### src/rtl/inst_fetch_queue_pkg.sv
// Shared widths and defaults for the instruction-fetch front end.
// Consumed by inst_fetch_queue and fetch_fifo (FETCHQ_BYPASS_EN is handled in the top).
package inst_fetch_queue_pkg;
  localparam int INST_ADDR_BUS_W = 32;
  localparam int INST_BUS_W = 32;
  localparam logic [INST_ADDR_BUS_W-1:0] DEFAULT_RESET_PC = 32'h0000_0000;
  localparam int DEFAULT_PC_STEP = 4;
  localparam logic [INST_BUS_W-1:0] NOP_INST = '0;

  function automatic int lvl_w(input int depth);
    return $clog2(depth + 1);
  endfunction
endpackage

### src/rtl/fetch_fifo.sv
// First-word-fall-through queue of {pc, inst} entries with synchronous flush.
// Flush wins over push and pop; DEPTH must be a power of two so pointers wrap naturally.
module fetch_fifo
  import inst_fetch_queue_pkg::*;
#(
  parameter int DEPTH = 4,
  parameter int W = 64,
  localparam int PTR_W = $clog2(DEPTH),
  localparam int LVL_W = lvl_w(DEPTH)
) (
  input  logic             clk,
  input  logic             rst_n,
  input  logic             push_i,
  input  logic [W-1:0]     push_data_i,
  input  logic             pop_i,
  input  logic             flush_i,
  output logic [LVL_W-1:0] level_o,
  output logic             head_valid_o,
  output logic [W-1:0]     head_data_o
);
  logic [W-1:0]     mem_q [DEPTH];
  logic [PTR_W-1:0] wr_ptr_q, wr_ptr_d;
  logic [PTR_W-1:0] rd_ptr_q, rd_ptr_d;
  logic [LVL_W-1:0] count_q, count_d;
  logic             do_push, do_pop;

  always_comb begin
    do_push  = push_i & ~flush_i;
    do_pop   = pop_i & ~flush_i & (count_q != '0);
    wr_ptr_d = wr_ptr_q;
    rd_ptr_d = rd_ptr_q;
    count_d  = count_q;
    if (flush_i) begin
      wr_ptr_d = '0;
      rd_ptr_d = '0;
      count_d  = '0;
    end else begin
      if (do_push) wr_ptr_d = wr_ptr_q + PTR_W'(1);
      if (do_pop)  rd_ptr_d = rd_ptr_q + PTR_W'(1);
      count_d = count_q + LVL_W'(do_push) - LVL_W'(do_pop);
    end
  end

  always_ff @(posedge clk or negedge rst_n) begin
    if (!rst_n) begin
      wr_ptr_q <= '0;
      rd_ptr_q <= '0;
      count_q  <= '0;
    end else begin
      wr_ptr_q <= wr_ptr_d;
      rd_ptr_q <= rd_ptr_d;
      count_q  <= count_d;
    end
  end

  // Storage needs no reset: the head is qualified by the occupancy count.
  always_ff @(posedge clk) begin
    if (do_push) mem_q[wr_ptr_q] <= push_data_i;
  end

  assign level_o      = count_q;
  assign head_valid_o = (count_q != '0);
  assign head_data_o  = mem_q[rd_ptr_q];
endmodule

### src/rtl/inst_fetch_queue.sv
// Fetch PC, ROM request issue and redirect/flush control in front of fetch_fifo.
// Define FETCHQ_BYPASS_EN to forward returning data straight to decode when the queue is empty.
module inst_fetch_queue
  import inst_fetch_queue_pkg::*;
#(
  parameter int                ADDR_W   = INST_ADDR_BUS_W,
  parameter int                INST_W   = INST_BUS_W,
  parameter int                DEPTH    = 4,
  parameter logic [ADDR_W-1:0] RESET_PC = ADDR_W'(DEFAULT_RESET_PC),
  parameter int                PC_STEP  = DEFAULT_PC_STEP,
  localparam int               LVL_W    = lvl_w(DEPTH)
) (
  input  logic              clk,
  input  logic              rst,
  output logic              rom_ce_o,
  output logic [ADDR_W-1:0] rom_addr_o,
  input  logic [INST_W-1:0] rom_data_i,
  input  logic              stall_i,
  input  logic              redirect_i,
  input  logic [ADDR_W-1:0] redirect_addr_i,
  output logic              id_valid_o,
  output logic [ADDR_W-1:0] id_pc_o,
  output logic [INST_W-1:0] id_inst_o,
  output logic [LVL_W-1:0]  level_o
);
  localparam int ENT_W = ADDR_W + INST_W;

  logic [ADDR_W-1:0] fetch_pc_q, fetch_pc_d;
  logic [ADDR_W-1:0] ret_pc_q, ret_pc_d;
  logic              inflight_q, inflight_d;

  logic              issue, ret_ok, bypass_hit, push, pop;
  logic [ADDR_W-1:0] issue_addr;
  logic [LVL_W-1:0]  fifo_level;
  logic              head_valid;
  logic [ENT_W-1:0]  head_data;

  // Credit counts the in-flight return; a pop in the same cycle frees nothing yet.
  always_comb begin
    issue      = rst & (redirect_i | ((int'(fifo_level) + int'(inflight_q)) < DEPTH));
    issue_addr = redirect_i ? redirect_addr_i : fetch_pc_q;
    ret_ok     = inflight_q & ~redirect_i;
`ifdef FETCHQ_BYPASS_EN
    bypass_hit = ret_ok & ~head_valid;
`else
    bypass_hit = 1'b0;
`endif
    push       = ret_ok & ~(bypass_hit & ~stall_i);
    pop        = head_valid & ~stall_i & ~redirect_i;
    fetch_pc_d = issue ? issue_addr + ADDR_W'(PC_STEP) : fetch_pc_q;
    ret_pc_d   = issue ? issue_addr : ret_pc_q;
    inflight_d = issue;
  end

  always_ff @(posedge clk or negedge rst) begin
    if (!rst) begin
      fetch_pc_q <= RESET_PC;
      ret_pc_q   <= '0;
      inflight_q <= 1'b0;
    end else begin
      fetch_pc_q <= fetch_pc_d;
      ret_pc_q   <= ret_pc_d;
      inflight_q <= inflight_d;
    end
  end

  fetch_fifo #(
    .DEPTH (DEPTH),
    .W     (ENT_W)
  ) u_fifo (
    .clk          (clk),
    .rst_n        (rst),
    .push_i       (push),
    .push_data_i  ({ret_pc_q, rom_data_i}),
    .pop_i        (pop),
    .flush_i      (redirect_i),
    .level_o      (fifo_level),
    .head_valid_o (head_valid),
    .head_data_o  (head_data)
  );

  always_comb begin
    rom_ce_o   = issue;
    rom_addr_o = rst ? issue_addr : '0;
    level_o    = fifo_level;
    id_valid_o = head_valid | bypass_hit;
    id_pc_o    = '0;
    id_inst_o  = NOP_INST[INST_W-1:0];
    if (head_valid) begin
      id_pc_o   = head_data[ENT_W-1:INST_W];
      id_inst_o = head_data[INST_W-1:0];
    end else if (bypass_hit) begin
      id_pc_o   = ret_pc_q;
      id_inst_o = rom_data_i;
    end
  end
endmodule

### config.mk
export PLATFORM = asap7
export DESIGN_NAME = inst_fetch_queue
export DESIGN_NICKNAME = d
export VERILOG_FILES = /design/src/rtl/inst_fetch_queue_pkg.sv /design/src/rtl/fetch_fifo.sv /design/src/rtl/inst_fetch_queue.sv
export SDC_FILE = /design/constraint.sdc
export NUM_CORES = 1
export LEC_CHECK = 0
export BUFFER_PORTS_ARGS = -buffer_cell BUFx3_ASAP7_75t_R
export CAP_MARGIN = 20
export CELL_PAD_IN_SITES_DETAIL_PLACEMENT = 0
export CELL_PAD_IN_SITES_GLOBAL_PLACEMENT = 1
export CORE_ASPECT_RATIO = 1.25
export CORE_MARGIN = 1
export CORE_UTILIZATION = 45
export CORNER = BC
export DETAILED_ROUTE_END_ITERATION = 10
export GPL_ROUTABILITY_DRIVEN = 0
export MAX_ROUTING_LAYER = M5
export PLACE_DENSITY_LB_ADDON = 0.12
export SYNTH_ARGS = -nofsm -noshare
export SYNTH_HDL_FRONTEND = slang
export SYNTH_SLANG_ARGS = --single-unit
export TNS_END_PERCENT = 50
### constraint.sdc
# times in ps, capacitances in fF
create_clock -name clk -period 450 [get_ports clk]
set_clock_uncertainty 20 [all_clocks]
set_input_delay 22.5 -clock clk [delete_from_list [all_inputs] [get_ports clk]]
set_output_delay 22.5 -clock clk [all_outputs]
set_load 1 [all_outputs]
==> results of run 1 <==
==> power by group <==
part | internal [mW] | total [mW] | switching (mW)
clock | 0.409 | 0.794 | 0.385
sequential | 1.89 | 2.22 | 0.335
combinational | 1.18 | 2.00 | 0.815
total | 3.48 | 5.01 | 1.53
==> sequential cells by signal, summed over array words and instances, names as in the netlist <==
name and flops:
u_fifo.level_o 3, ret_pc_q 30, fetch_pc_q 32, u_fifo.wr_ptr_q 2, inflight_q 1, u_fifo.mem_q 256
u_fifo.rd_ptr_q 2
==> routing by layer <==
layer / track usage / vias up
M7: - / -
M6: - / 0
M5: 0.01458 / 0
M4: 0.01491 / 92
M3: 0.2068 / 574
M2: 0.2342 / 9191
M1: - / 6727
==> repair_timing <==
item / CTS / global route
resized for setup: 0 / 0
endpoints found under the hold margin: 264 / 0
hold buffers: 326 / 0
==> final cells by class <==
cell class / instances / share of cell area
clock buffers: 29 / 0.02404
flip-flops and latches: 326 / 0.3619
repair buffers: 516 / 0.1476
clock inverters: 3 / 0.0007822
inverters: 142 / 0.02242
tie cells: 70 / 0.01095
well taps: 188 / 0.01961
multi-input cells: 1172 / 0.4127
==> worst min-delay path by stage <==
stage	startpoint	slack, ps	endpoint
2_1_floorplan	rst	-14	fetch_pc_q[0]
3_3_place_gp	rst	13	fetch_pc_q[17]
5_1_grt	redirect_addr_i[18]	1	fetch_pc_q[18]
6_report	rst	3	fetch_pc_q[19]
3_5_place_dp	rst	13	fetch_pc_q[17]
4_1_cts	redirect_addr_i[5]	0.01	fetch_pc_q[5]
==> cell families (layout without fill, tap and decap cells) <==
group           Yosys count  after routing  synth area share
fa+ha+maj                 1              1         0.0008727
compound gates          565            565            0.2545
buf+inv                 282            690           0.07418
xor+xnor                 16             16           0.01122
simple gates            590            590            0.2265
flops                   326            326            0.4326
other cells               1             70         0.0001870
==> critical path: cells and delay by family (launching register included) <==
| kind | cells | cell delay, ps |
|---|---|---|
| buffers and inverters | 3 | 72 |
| AOI/OAI and AO/OA | 2 | 40 |
| DFF | 1 | 52 |
| and+or+nand+nor | 1 | 27 |
==> cell usage in the layout, fill, tap and decap left out, drive strengths merged, types with 2 or more instances in the layout <==
master and n:
AND2 179, AND3 18, AND4 14, AND5 5
AO21 175, AO22 2, AOI21 79, AOI211 3
AOI22 2, AOI221 7, BUF 545, DFFASRHQN 70
DFFHQN 256, INV 145, NAND2 235, NAND3 5
NOR2 116, OA21 159, OA211 130, OAI21 5
OAI22 2, OR2 3, OR3 10, OR4 4
TIEHI 70, XNOR2 5, XOR2 11
==> metrics by stage <==
stage,power (mW),worst slack (ps),utilization,std cells
global placement,4.129,147.5,0.4811,2087
global route,5.182,98.53,0.5411,2446
CTS,5.037,111.8,0.5405,2445
detailed placement,4.143,148.2,0.4811,2087
floorplan,3.719,194.4,-,1850
finish,5.014,85.94,0.5411,2446
==> flow_summary.ini, run 1 <==
[final_layout]
antenna_cells = 0
fillerInstances = 2824
multi_input_area_um2 = 115.4
nets = 2315
drive_above_1_share = 0.4655
area_growth_syn_to_layout_pct = 19.53
final_area_um2 = 279.6
seqCellArea_um2 = 101.2

[detailed_routing]
num_vias = 16580
first_pass_iters = 4
highest_layer = M5
vias_per_cell = 6.780
routed-wl-m3_um = 2522
detail_route.wl_per_cell_um = 2.056
totalWireLength_um = 5028
ant_nets = 0
wirelength_m2_um = 2138
drc = 0
wl_m4_um = 277
drt_iter0_drc = 413

[timing]
drv_slew = 0
grt_setup_unrepaired = false
maxSlewHeadroom = 0.2448
hold-worst-slack_ps = 3.255
hold_viol_final = 0
tightest_slew_ps = 241.7
period_share = 0.8090
setup_viol = 0
fmax_mhz = 2747
fin_crit_ps = 364.1
tns_ps = 0

[worst_setup_path]
r2r_slack_ps = 154
r2r_end = fetch_pc_q[24]
critPathArrivalTime_ps = 322
worstPathRequired_ps = 408
slowest_stage = DFFASRHQNx1
endpoint = id_inst_o[21]
r2r_cells = 9
timing.rr.start = inflight_q
critPathKind = flip-flop to output pin
critical_path.cell_chain = BUFx6f, BUFx16f, NAND2x1, OA211x2, OA21x2, BUFx3
endpoint_kind = output pin
crit_fanout = 76
crit_path_max_incr_delay_ps = 52
cp-startpoint = u_fifo.rd_ptr_q[1]
start_kind = flip-flop

[clocking]
cts.path.max_buffers = 3
cts_setup_buffers = 0
clock-sinks = 326
cts_tree = built
cts-root-buf = BUFx8
clkSlewWorstSetupHoldPaths_ps = 15
cts_buffers = 18
cts_max_level = 1
insertion_delay_ps = 67

[global_route]
grt_max_degree = 114
grt_usage = 0.1265
grt_pass1_wl_um = 7967
grt_pass1_vias = 15480
grt_overflow = 0

[synthesis]
yosys_warnings = 1
synth.area.top_cells = DFFHQNx1 (32%), DFFASRHQNx1 (11%), NAND2x1 (8.8%)
synth-main-ff-cell = DFFHQNx1
yosys-top-cells-count = DFFHQNx1 (256), NAND2x1 (234), AND2x2 (177)
synth_seq_cells = 326
syn_area_per_cell_um2 = 0.1313
async_flop_share = 0.2147
synthCells = 1781
seq_area_frac_synth = 0.4326
synth_area_leader_cell = DFFHQNx1
yosys.cell_types.count = 44
yosysMostFrequentCell = DFFHQNx1
synth_top_area_frac = 0.3191
syn_area_um2 = 233.9

[placement]
placed_area_um2 = 248.6
place_hpwl_um = 3065
io_buffer_count = 168

[die]
die_area_um2 = 615.6
fp.dieW_um = 22.39
fp.dieH_um = 27.49
ios = 169
start_util = 0.4527
core_region_area_um2 = 516.7
row_count = 94

[worst_hold_path]
hold_class = input port to async pin

[flow_run]
maxCapViolCount = 0

[power_and_ir_drop]
p_per_area_nw_per_um2 = 17930
irDropWorstVdd_v = 0.005603
p_leak_nw = 172.5

[status]
status = finished clean
Power figures use the tool's default switching activity.
==> run 2: changes to the inputs <==
--- a/config.mk
+++ b/config.mk
@@ -11,7 +11,7 @@
 export CELL_PAD_IN_SITES_GLOBAL_PLACEMENT = 1
 export CORE_ASPECT_RATIO = 1.25
 export CORE_MARGIN = 1
-export CORE_UTILIZATION = 45
+export CORE_UTILIZATION = 43
 export CORNER = BC
 export DETAILED_ROUTE_END_ITERATION = 10
 export GPL_ROUTABILITY_DRIVEN = 0
==> constraint.sdc (replaced) <==
# times in ps, capacitances in fF
create_clock -name clk -period 310 [get_ports clk]
set_clock_uncertainty 20 [all_clocks]
set_input_delay 15.5 -clock clk [delete_from_list [all_inputs] [get_ports clk]]
set_output_delay 15.5 -clock clk [all_outputs]
set_load 1 [all_outputs]
==> flow_summary.ini, run 2 (synthesis results as in run 1) <==
[status]
status = finished clean

[worst_setup_path]
start_kind = flip-flop
critical_path.cell_chain = BUFx6f, BUFx6f, NAND2x1, OA211x2, OA21x2, BUFx3
critPathArrivalTime_ps = 261
path_delay_family = buffers and inverters
endpoint_kind = output pin
r2r_end = ret_pc_q[25]
r2r_slack_ps = 18
slowest_stage = DFFASRHQNx1
r2r_cells = 8
cp-startpoint = u_fifo.rd_ptr_q[1]
crit_fanout = 44
timing.rr.start = inflight_q
crit_path_max_incr_delay_ps = 47
path_common_cell = BUFx6f
critPathBufInv = 3
worstPathRequired_ps = 275
critPathKind = flip-flop to output pin

[timing]
period_share = 0.9555
drv_slew = 0
fin_crit_ps = 296.2
setup_viol = 0
maxSlewHeadroom = 0.6644
fmax_mhz = 3376
tightest_slew_ps = 107.4
tns_ps = 0
grt_setup_unrepaired = false
hold_viol_final = 0

[clocking]
insertion_delay_ps = 68
clkSlewWorstSetupHoldPaths_ps = 14
cts-root-buf = BUFx8
cts_tree = built
cts_max_level = 1
cts_buffers = 18
cts.path.max_buffers = 3
clock-sinks = 326
cts_setup_buffers = 0

[detailed_routing]
num_vias = 16880
drc = 0
vias_per_cell = 6.716
drt_iter0_drc = 283
totalWireLength_um = 5173
detail_route.wl_per_cell_um = 2.058
first_pass_iters = 3
ant_nets = 0

[global_route]
grt_usage = 0.1246
use_m2 = 0.2304
grt_overflow = 0
grt_max_degree = 90
top_usage_layer = M2
grt_pass1_vias = 15880
grt_use_m3 = 0.2025
gr-usage-m4 = 0.01512
grt_pass1_wl_um = 8123

[final_layout]
fillerInstances = 2824
reg_top3 = u_fifo.mem_q (256), fetch_pc_q (32), ret_pc_q (30)
final_util = 0.5296
mostFrequentLayoutCells = BUFx2 (372), DFFHQNx1 (256), NAND2x1 (234)
antenna_cells = 0
top_register = u_fifo.mem_q
largest_register_ffs = 256
nets = 2379
area_growth_syn_to_layout_pct = 22.00
layout_commonest_cell = BUFx2
drive_above_1_share = 0.4802

[die]
fp.dieH_um = 28.08
ios = 169
start_util = 0.4341
row_count = 96
core_region_area_um2 = 538.9
die_area_um2 = 641.8
fp.dieW_um = 22.86

[worst_hold_path]
hold_class = input port to flip-flop
holdCritStartpoint = redirect_addr_i[5]
min_to = fetch_pc_q[7]
hold_depth = 8

[placement]
place_hpwl_um = 3120
io_buffer_count = 168

[power_and_ir_drop]
p_per_area_nw_per_um2 = 25670
power_mw = 7.324
irDropWorstVdd_v = 0.007676
p_leak_nw = 177.5

[flow_run]
maxCapViolCount = 0
[run 2: cell types whose count changed in the layout (fill, tap and decap cells not counted), sizes merged]
| cell | previous run | this run |
|---|---|---|
| INV | 145 | 150 |
| BUF | 545 | 604 |
[run 2: worst max-delay path by stage]
stage / endpoint / slack (ps) / cells after the start
6_report: id_pc_o[30] / 14 / 6
5_1_grt: rom_ce_o / 3 / 5
4_1_cts: rom_ce_o / 14 / 5
3_5_place_dp: fetch_pc_q[13] / 48 / 9
3_3_place_gp: fetch_pc_q[13] / 49 / 9
2_1_floorplan: u_fifo.level_o[2] / 61 / 10
[run 2: per-stage QoR]
stage	hold WS, ps	worst slack (ps)	std cells	cell area, um2
after floorplan	-21.40	61.37	1850	236.9
final	4.436	13.80	2514	285.4
after global placement	-1.387	49.27	2111	251.2
after CTS	0.03653	13.65	2513	285.3
after global routing	0.7602	3.175	2514	285.4
after detailed placement	-1.455	48.23	2111	251.2
[run 2: tightest hold or removal path, delay by kind of cell]
kind | cells | cell delay (ps)
AOI/OAI and AO/OA | 2 | 21
buffers and inverters | 3 | 34
and+or+nand+nor | 3 | 34
[run 2: layer usage]
| metal | wire length, um | vias up |
|---|---|---|
| M1 | - | 6855 |
| M2 | 2217 | 9361 |
| M3 | 2573 | 579 |
| M4 | 284 | 88 |
| M5 | 98 | 0 |
| M6 | 0 | 0 |
| M7 | 0 | - |
[run 2: repair_timing]
| action | 4_1_cts | 5_1_grt |
|---|---|---|
| hold buffers | 370 | 1 |
| gates resized for setup | 0 | 1 |
| endpoints found under the hold margin | 266 | 2 |
| setup endpoints to repair | 0 | 9 |
[run 2: where the power goes]
group          leakage (nW)  total (mW)  internal (mW)  switching [mW]
Combinational           123        2.94           1.74            1.19
Clock                  6.80        1.17          0.594           0.573
Sequential             47.7        3.22           2.74           0.485
[run 2: cell type report]
type | count | area, um2 | share of cell area
well taps | 192 | 5.599 | 0.01962
clock buffers | 24 | 6.430 | 0.02253
clock inverters | 8 | 0.6269 | 0.002197
flip-flops and latches | 326 | 101.2 | 0.3546
inverters | 142 | 6.269 | 0.02197
tie cells | 70 | 3.062 | 0.01073
multi-input cells | 1172 | 115.4 | 0.4043
repair buffers | 580 | 46.82 | 0.1641
==> run 3: changes to the inputs <==
--- a/config.mk
+++ b/config.mk
@@ -11,13 +11,16 @@
 export CELL_PAD_IN_SITES_GLOBAL_PLACEMENT = 1
 export CORE_ASPECT_RATIO = 1.25
 export CORE_MARGIN = 1
-export CORE_UTILIZATION = 43
+export CORE_UTILIZATION = 45
 export CORNER = BC
 export DETAILED_ROUTE_END_ITERATION = 10
 export GPL_ROUTABILITY_DRIVEN = 0
 export MAX_ROUTING_LAYER = M5
 export PLACE_DENSITY_LB_ADDON = 0.12
+export SETUP_SLACK_MARGIN = 10.0
 export SYNTH_ARGS = -nofsm -noshare
 export SYNTH_HDL_FRONTEND = slang
+export SYNTH_HIERARCHICAL = 1
+export SYNTH_MINIMUM_KEEP_SIZE = 0
 export SYNTH_SLANG_ARGS = --single-unit
 export TNS_END_PERCENT = 50
==> constraint.sdc (replaced) <==
# times in ps, capacitances in fF
create_clock -name clk -period 280 [get_ports clk]
set_clock_uncertainty 20 [all_clocks]
set_input_delay 14 -clock clk [delete_from_list [all_inputs] [get_ports clk]]
set_output_delay 14 -clock clk [all_outputs]
set_load 1 [all_outputs]
==> flow_summary.ini, run 3 <==
[status]
status = complete, but fails checks
violations = setup timing

[detailed_routing]
ant_nets = 0
drt_iter0_drc = 458
drc = 0
first_pass_iters = 4
vias_per_cell = 7.501
num_vias = 20710
wirelength_m2_um = 2697
totalWireLength_um = 6728
detail_route.wl_per_cell_um = 2.437
routed-wl-m3_um = 3413
wl_m4_um = 518

[final_layout]
top_register = u_fifo/mem_q
largest_register_ffs = 256
drive_above_1_share = 0.3871
final_util = 0.5452
layout_commonest_cell = AO21x1
area_growth_syn_to_layout_pct = 19.52
final_cell_count_no_fill = 2761
nets = 2622
reg_top3 = u_fifo/mem_q (256), fetch_pc_q (32), ret_pc_q (30)
antenna_cells = 0
mostFrequentLayoutCells = AO21x1 (351), BUFx2 (345), INVx1 (302)

[timing]
setup_viol = 35
tightest_slew_ps = 177.0
fmax_mhz = 3392
drv_slew = 0
period_share = 1.053
grt_setup_unrepaired = true
finalWorstSetupSlack_ps = -14.84
fin_crit_ps = 294.8
hold_viol_final = 0
maxSlewHeadroom = 0.4470

[clocking]
cts_tree = built
cts.path.max_buffers = 3
clkSlewWorstSetupHoldPaths_ps = 19
cts_buffers = 18
cts-root-buf = BUFx8
clock-sinks = 326
insertion_delay_ps = 70
cts_max_level = 1

[worst_setup_path]
worstPathRequired_ps = 246
start_kind = flip-flop
endpoint_kind = output pin
slowest_stage = DFFASRHQNx1
crit_path_max_incr_delay_ps = 50
r2r_slack_ps = 8
path_delay_family = simple AND/OR/NAND/NOR gates
critPathArrivalTime_ps = 261
critical_path.cell_chain = AND3x4, INVx3, BUFx8, AND2x2, BUFx3
critPathKind = flip-flop to output pin
critPathBufInv = 3
crit_fanout = 68

[synthesis]
yosysMostFrequentCell = AO21x1
synth-main-ff-cell = DFFHQNx1
seq_area_frac_synth = 0.3931
syn_area_um2 = 257.4
synth_area_leader_cell = DFFHQNx1
synthCells = 2082
syn_area_per_cell_um2 = 0.1236
synth.area.top_cells = DFFHQNx1 (29%), AO21x1 (12%), DFFASRHQNx1 (10%)
synth_seq_cells = 326
yosys.cell_types.count = 44
yosys_warnings = 33
async_flop_share = 0.2147
yosys-top-cells-count = AO21x1 (351), INVx1 (306), DFFHQNx1 (256)
synth_top_area_frac = 0.2900

[placement]
place_hpwl_um = 3621
io_buffer_count = 168
place_ws_ps = 9.324
place_inst = 2359

[die]
ios = 169
start_util = 0.4561
fp.dieW_um = 23.39
row_count = 98
fp.dieH_um = 28.74
die_area_um2 = 672.3
core_region_area_um2 = 564.4

[global_route]
grt_max_degree = 144
grt_usage = 0.1514
grt_overflow = 0
grt_pass1_wl_um = 10310
grt_pass1_vias = 19260

[power_and_ir_drop]
pwr-share-seq = 0.455
pwr-share-comb = 0.308
p_sw_frac = 0.2957
power_frac_clock = 0.238
irDropWorstVdd_v = 0.008211
p_leak_nw = 196.5
p_per_area_nw_per_um2 = 18340
p_int_mw = 3.975
netSwitchingPower_mw = 1.669

[flow_run]
maxCapViolCount = 0

[worst_hold_path]
hold_class = input port to async pin
-- run 3: per-layer routing --
metal  up-vias  global-route usage  part of all wire
M7           -                   -                 0
M6           0                   -                 0
M5           0             0.01456             0.015
M4         102             0.01782             0.077
M3        1116              0.2507              0.51
M2       11380              0.2785              0.40
M1        8108                   -                 -
-- run 3: power by group through the flow --
stage | clock (mW) | sequential (mW) | combinational, mW
final | 1.34 | 2.57 | 1.74
after global routing | 1.40 | 2.58 | 1.82
after CTS | 1.35 | 2.57 | 1.73
after detailed placement | 0 | 2.62 | 1.53
after global placement | 0 | 2.62 | 1.53
after floorplan | 0 | 2.60 | 1.27
-- run 3: area by class of cell --
class / count / area (um2)
multi-input combinational: 1225 / 124.3
tap: 196 / 5.715
fill: 3124 / 256.7
inverter: 310 / 13.75
sequential: 326 / 101.2
clock buffer: 26 / 6.911
timing repair buffer: 602 / 52.39
tie: 70 / 3.062
clock inverter: 6 / 0.4228
-- run 3: path summary, 6_finish.rpt --
kind / end / startpoint / depth (start not counted)
max in group asynchronous: u_fifo/wr_ptr_q[1] / rst / 8
hold reg to reg: u_fifo/mem_q[1][40] / u_fifo/mem_q[1][40] / 1
hold / removal: fetch_pc_q[29] / rst / 7
setup / recovery: id_pc_o[24] / u_fifo/level_o[1] / 5
min in group clk: ret_pc_q[20] / redirect_addr_i[20] / 7
setup reg to reg: u_fifo/level_o[2] / u_fifo/level_o[1] / 9
-- run 3: cells by family (layout without fill, tap and decap cells) --
logic type	after synthesis	in the layout	share of synthesized area
xor+xnor	17	17	0.01070
flops	326	326	0.3931
other cells	2	70	0.0003398
fa+ha+maj	1	1	0.0007929
buf+inv	529	944	0.1279
simple gates	635	635	0.2494
compound gates	572	572	0.2178
-- run 3: what timing repair did --
action                                  4_1_cts  5_1_grt
gates resized for setup                      82       11
endpoints found under the hold margin       233        0
setup buffers                                 4        2
hold buffers                                345        0
pin swaps                                    11        6
endpoints found under the setup margin       67       74
gates cloned                                 17        2
-- run 3: worst min-delay path, cell delays in order --
cell   delay [ps]
BUFx2          10
BUFx2          11
BUFx2          11
BUFx3          14
BUFx2          13
BUFx2          17
BUFx2          26
-- run 3: metrics by stage --
step | hold WS [ps] | total power [mW] | TNS (ps) | cell area (um2)
after global routing | 0.9715 | 5.801 | -464.4 | 307.7
final | 3.038 | 5.644 | -281.2 | 307.7
after global placement | -2.207 | 4.143 | 0 | 269.0
after CTS | 0.06473 | 5.650 | -87.41 | 306.8
after detailed placement | -2.219 | 4.153 | 0 | 269.0
after floorplan | -22.90 | 3.869 | -6.181 | 261.5
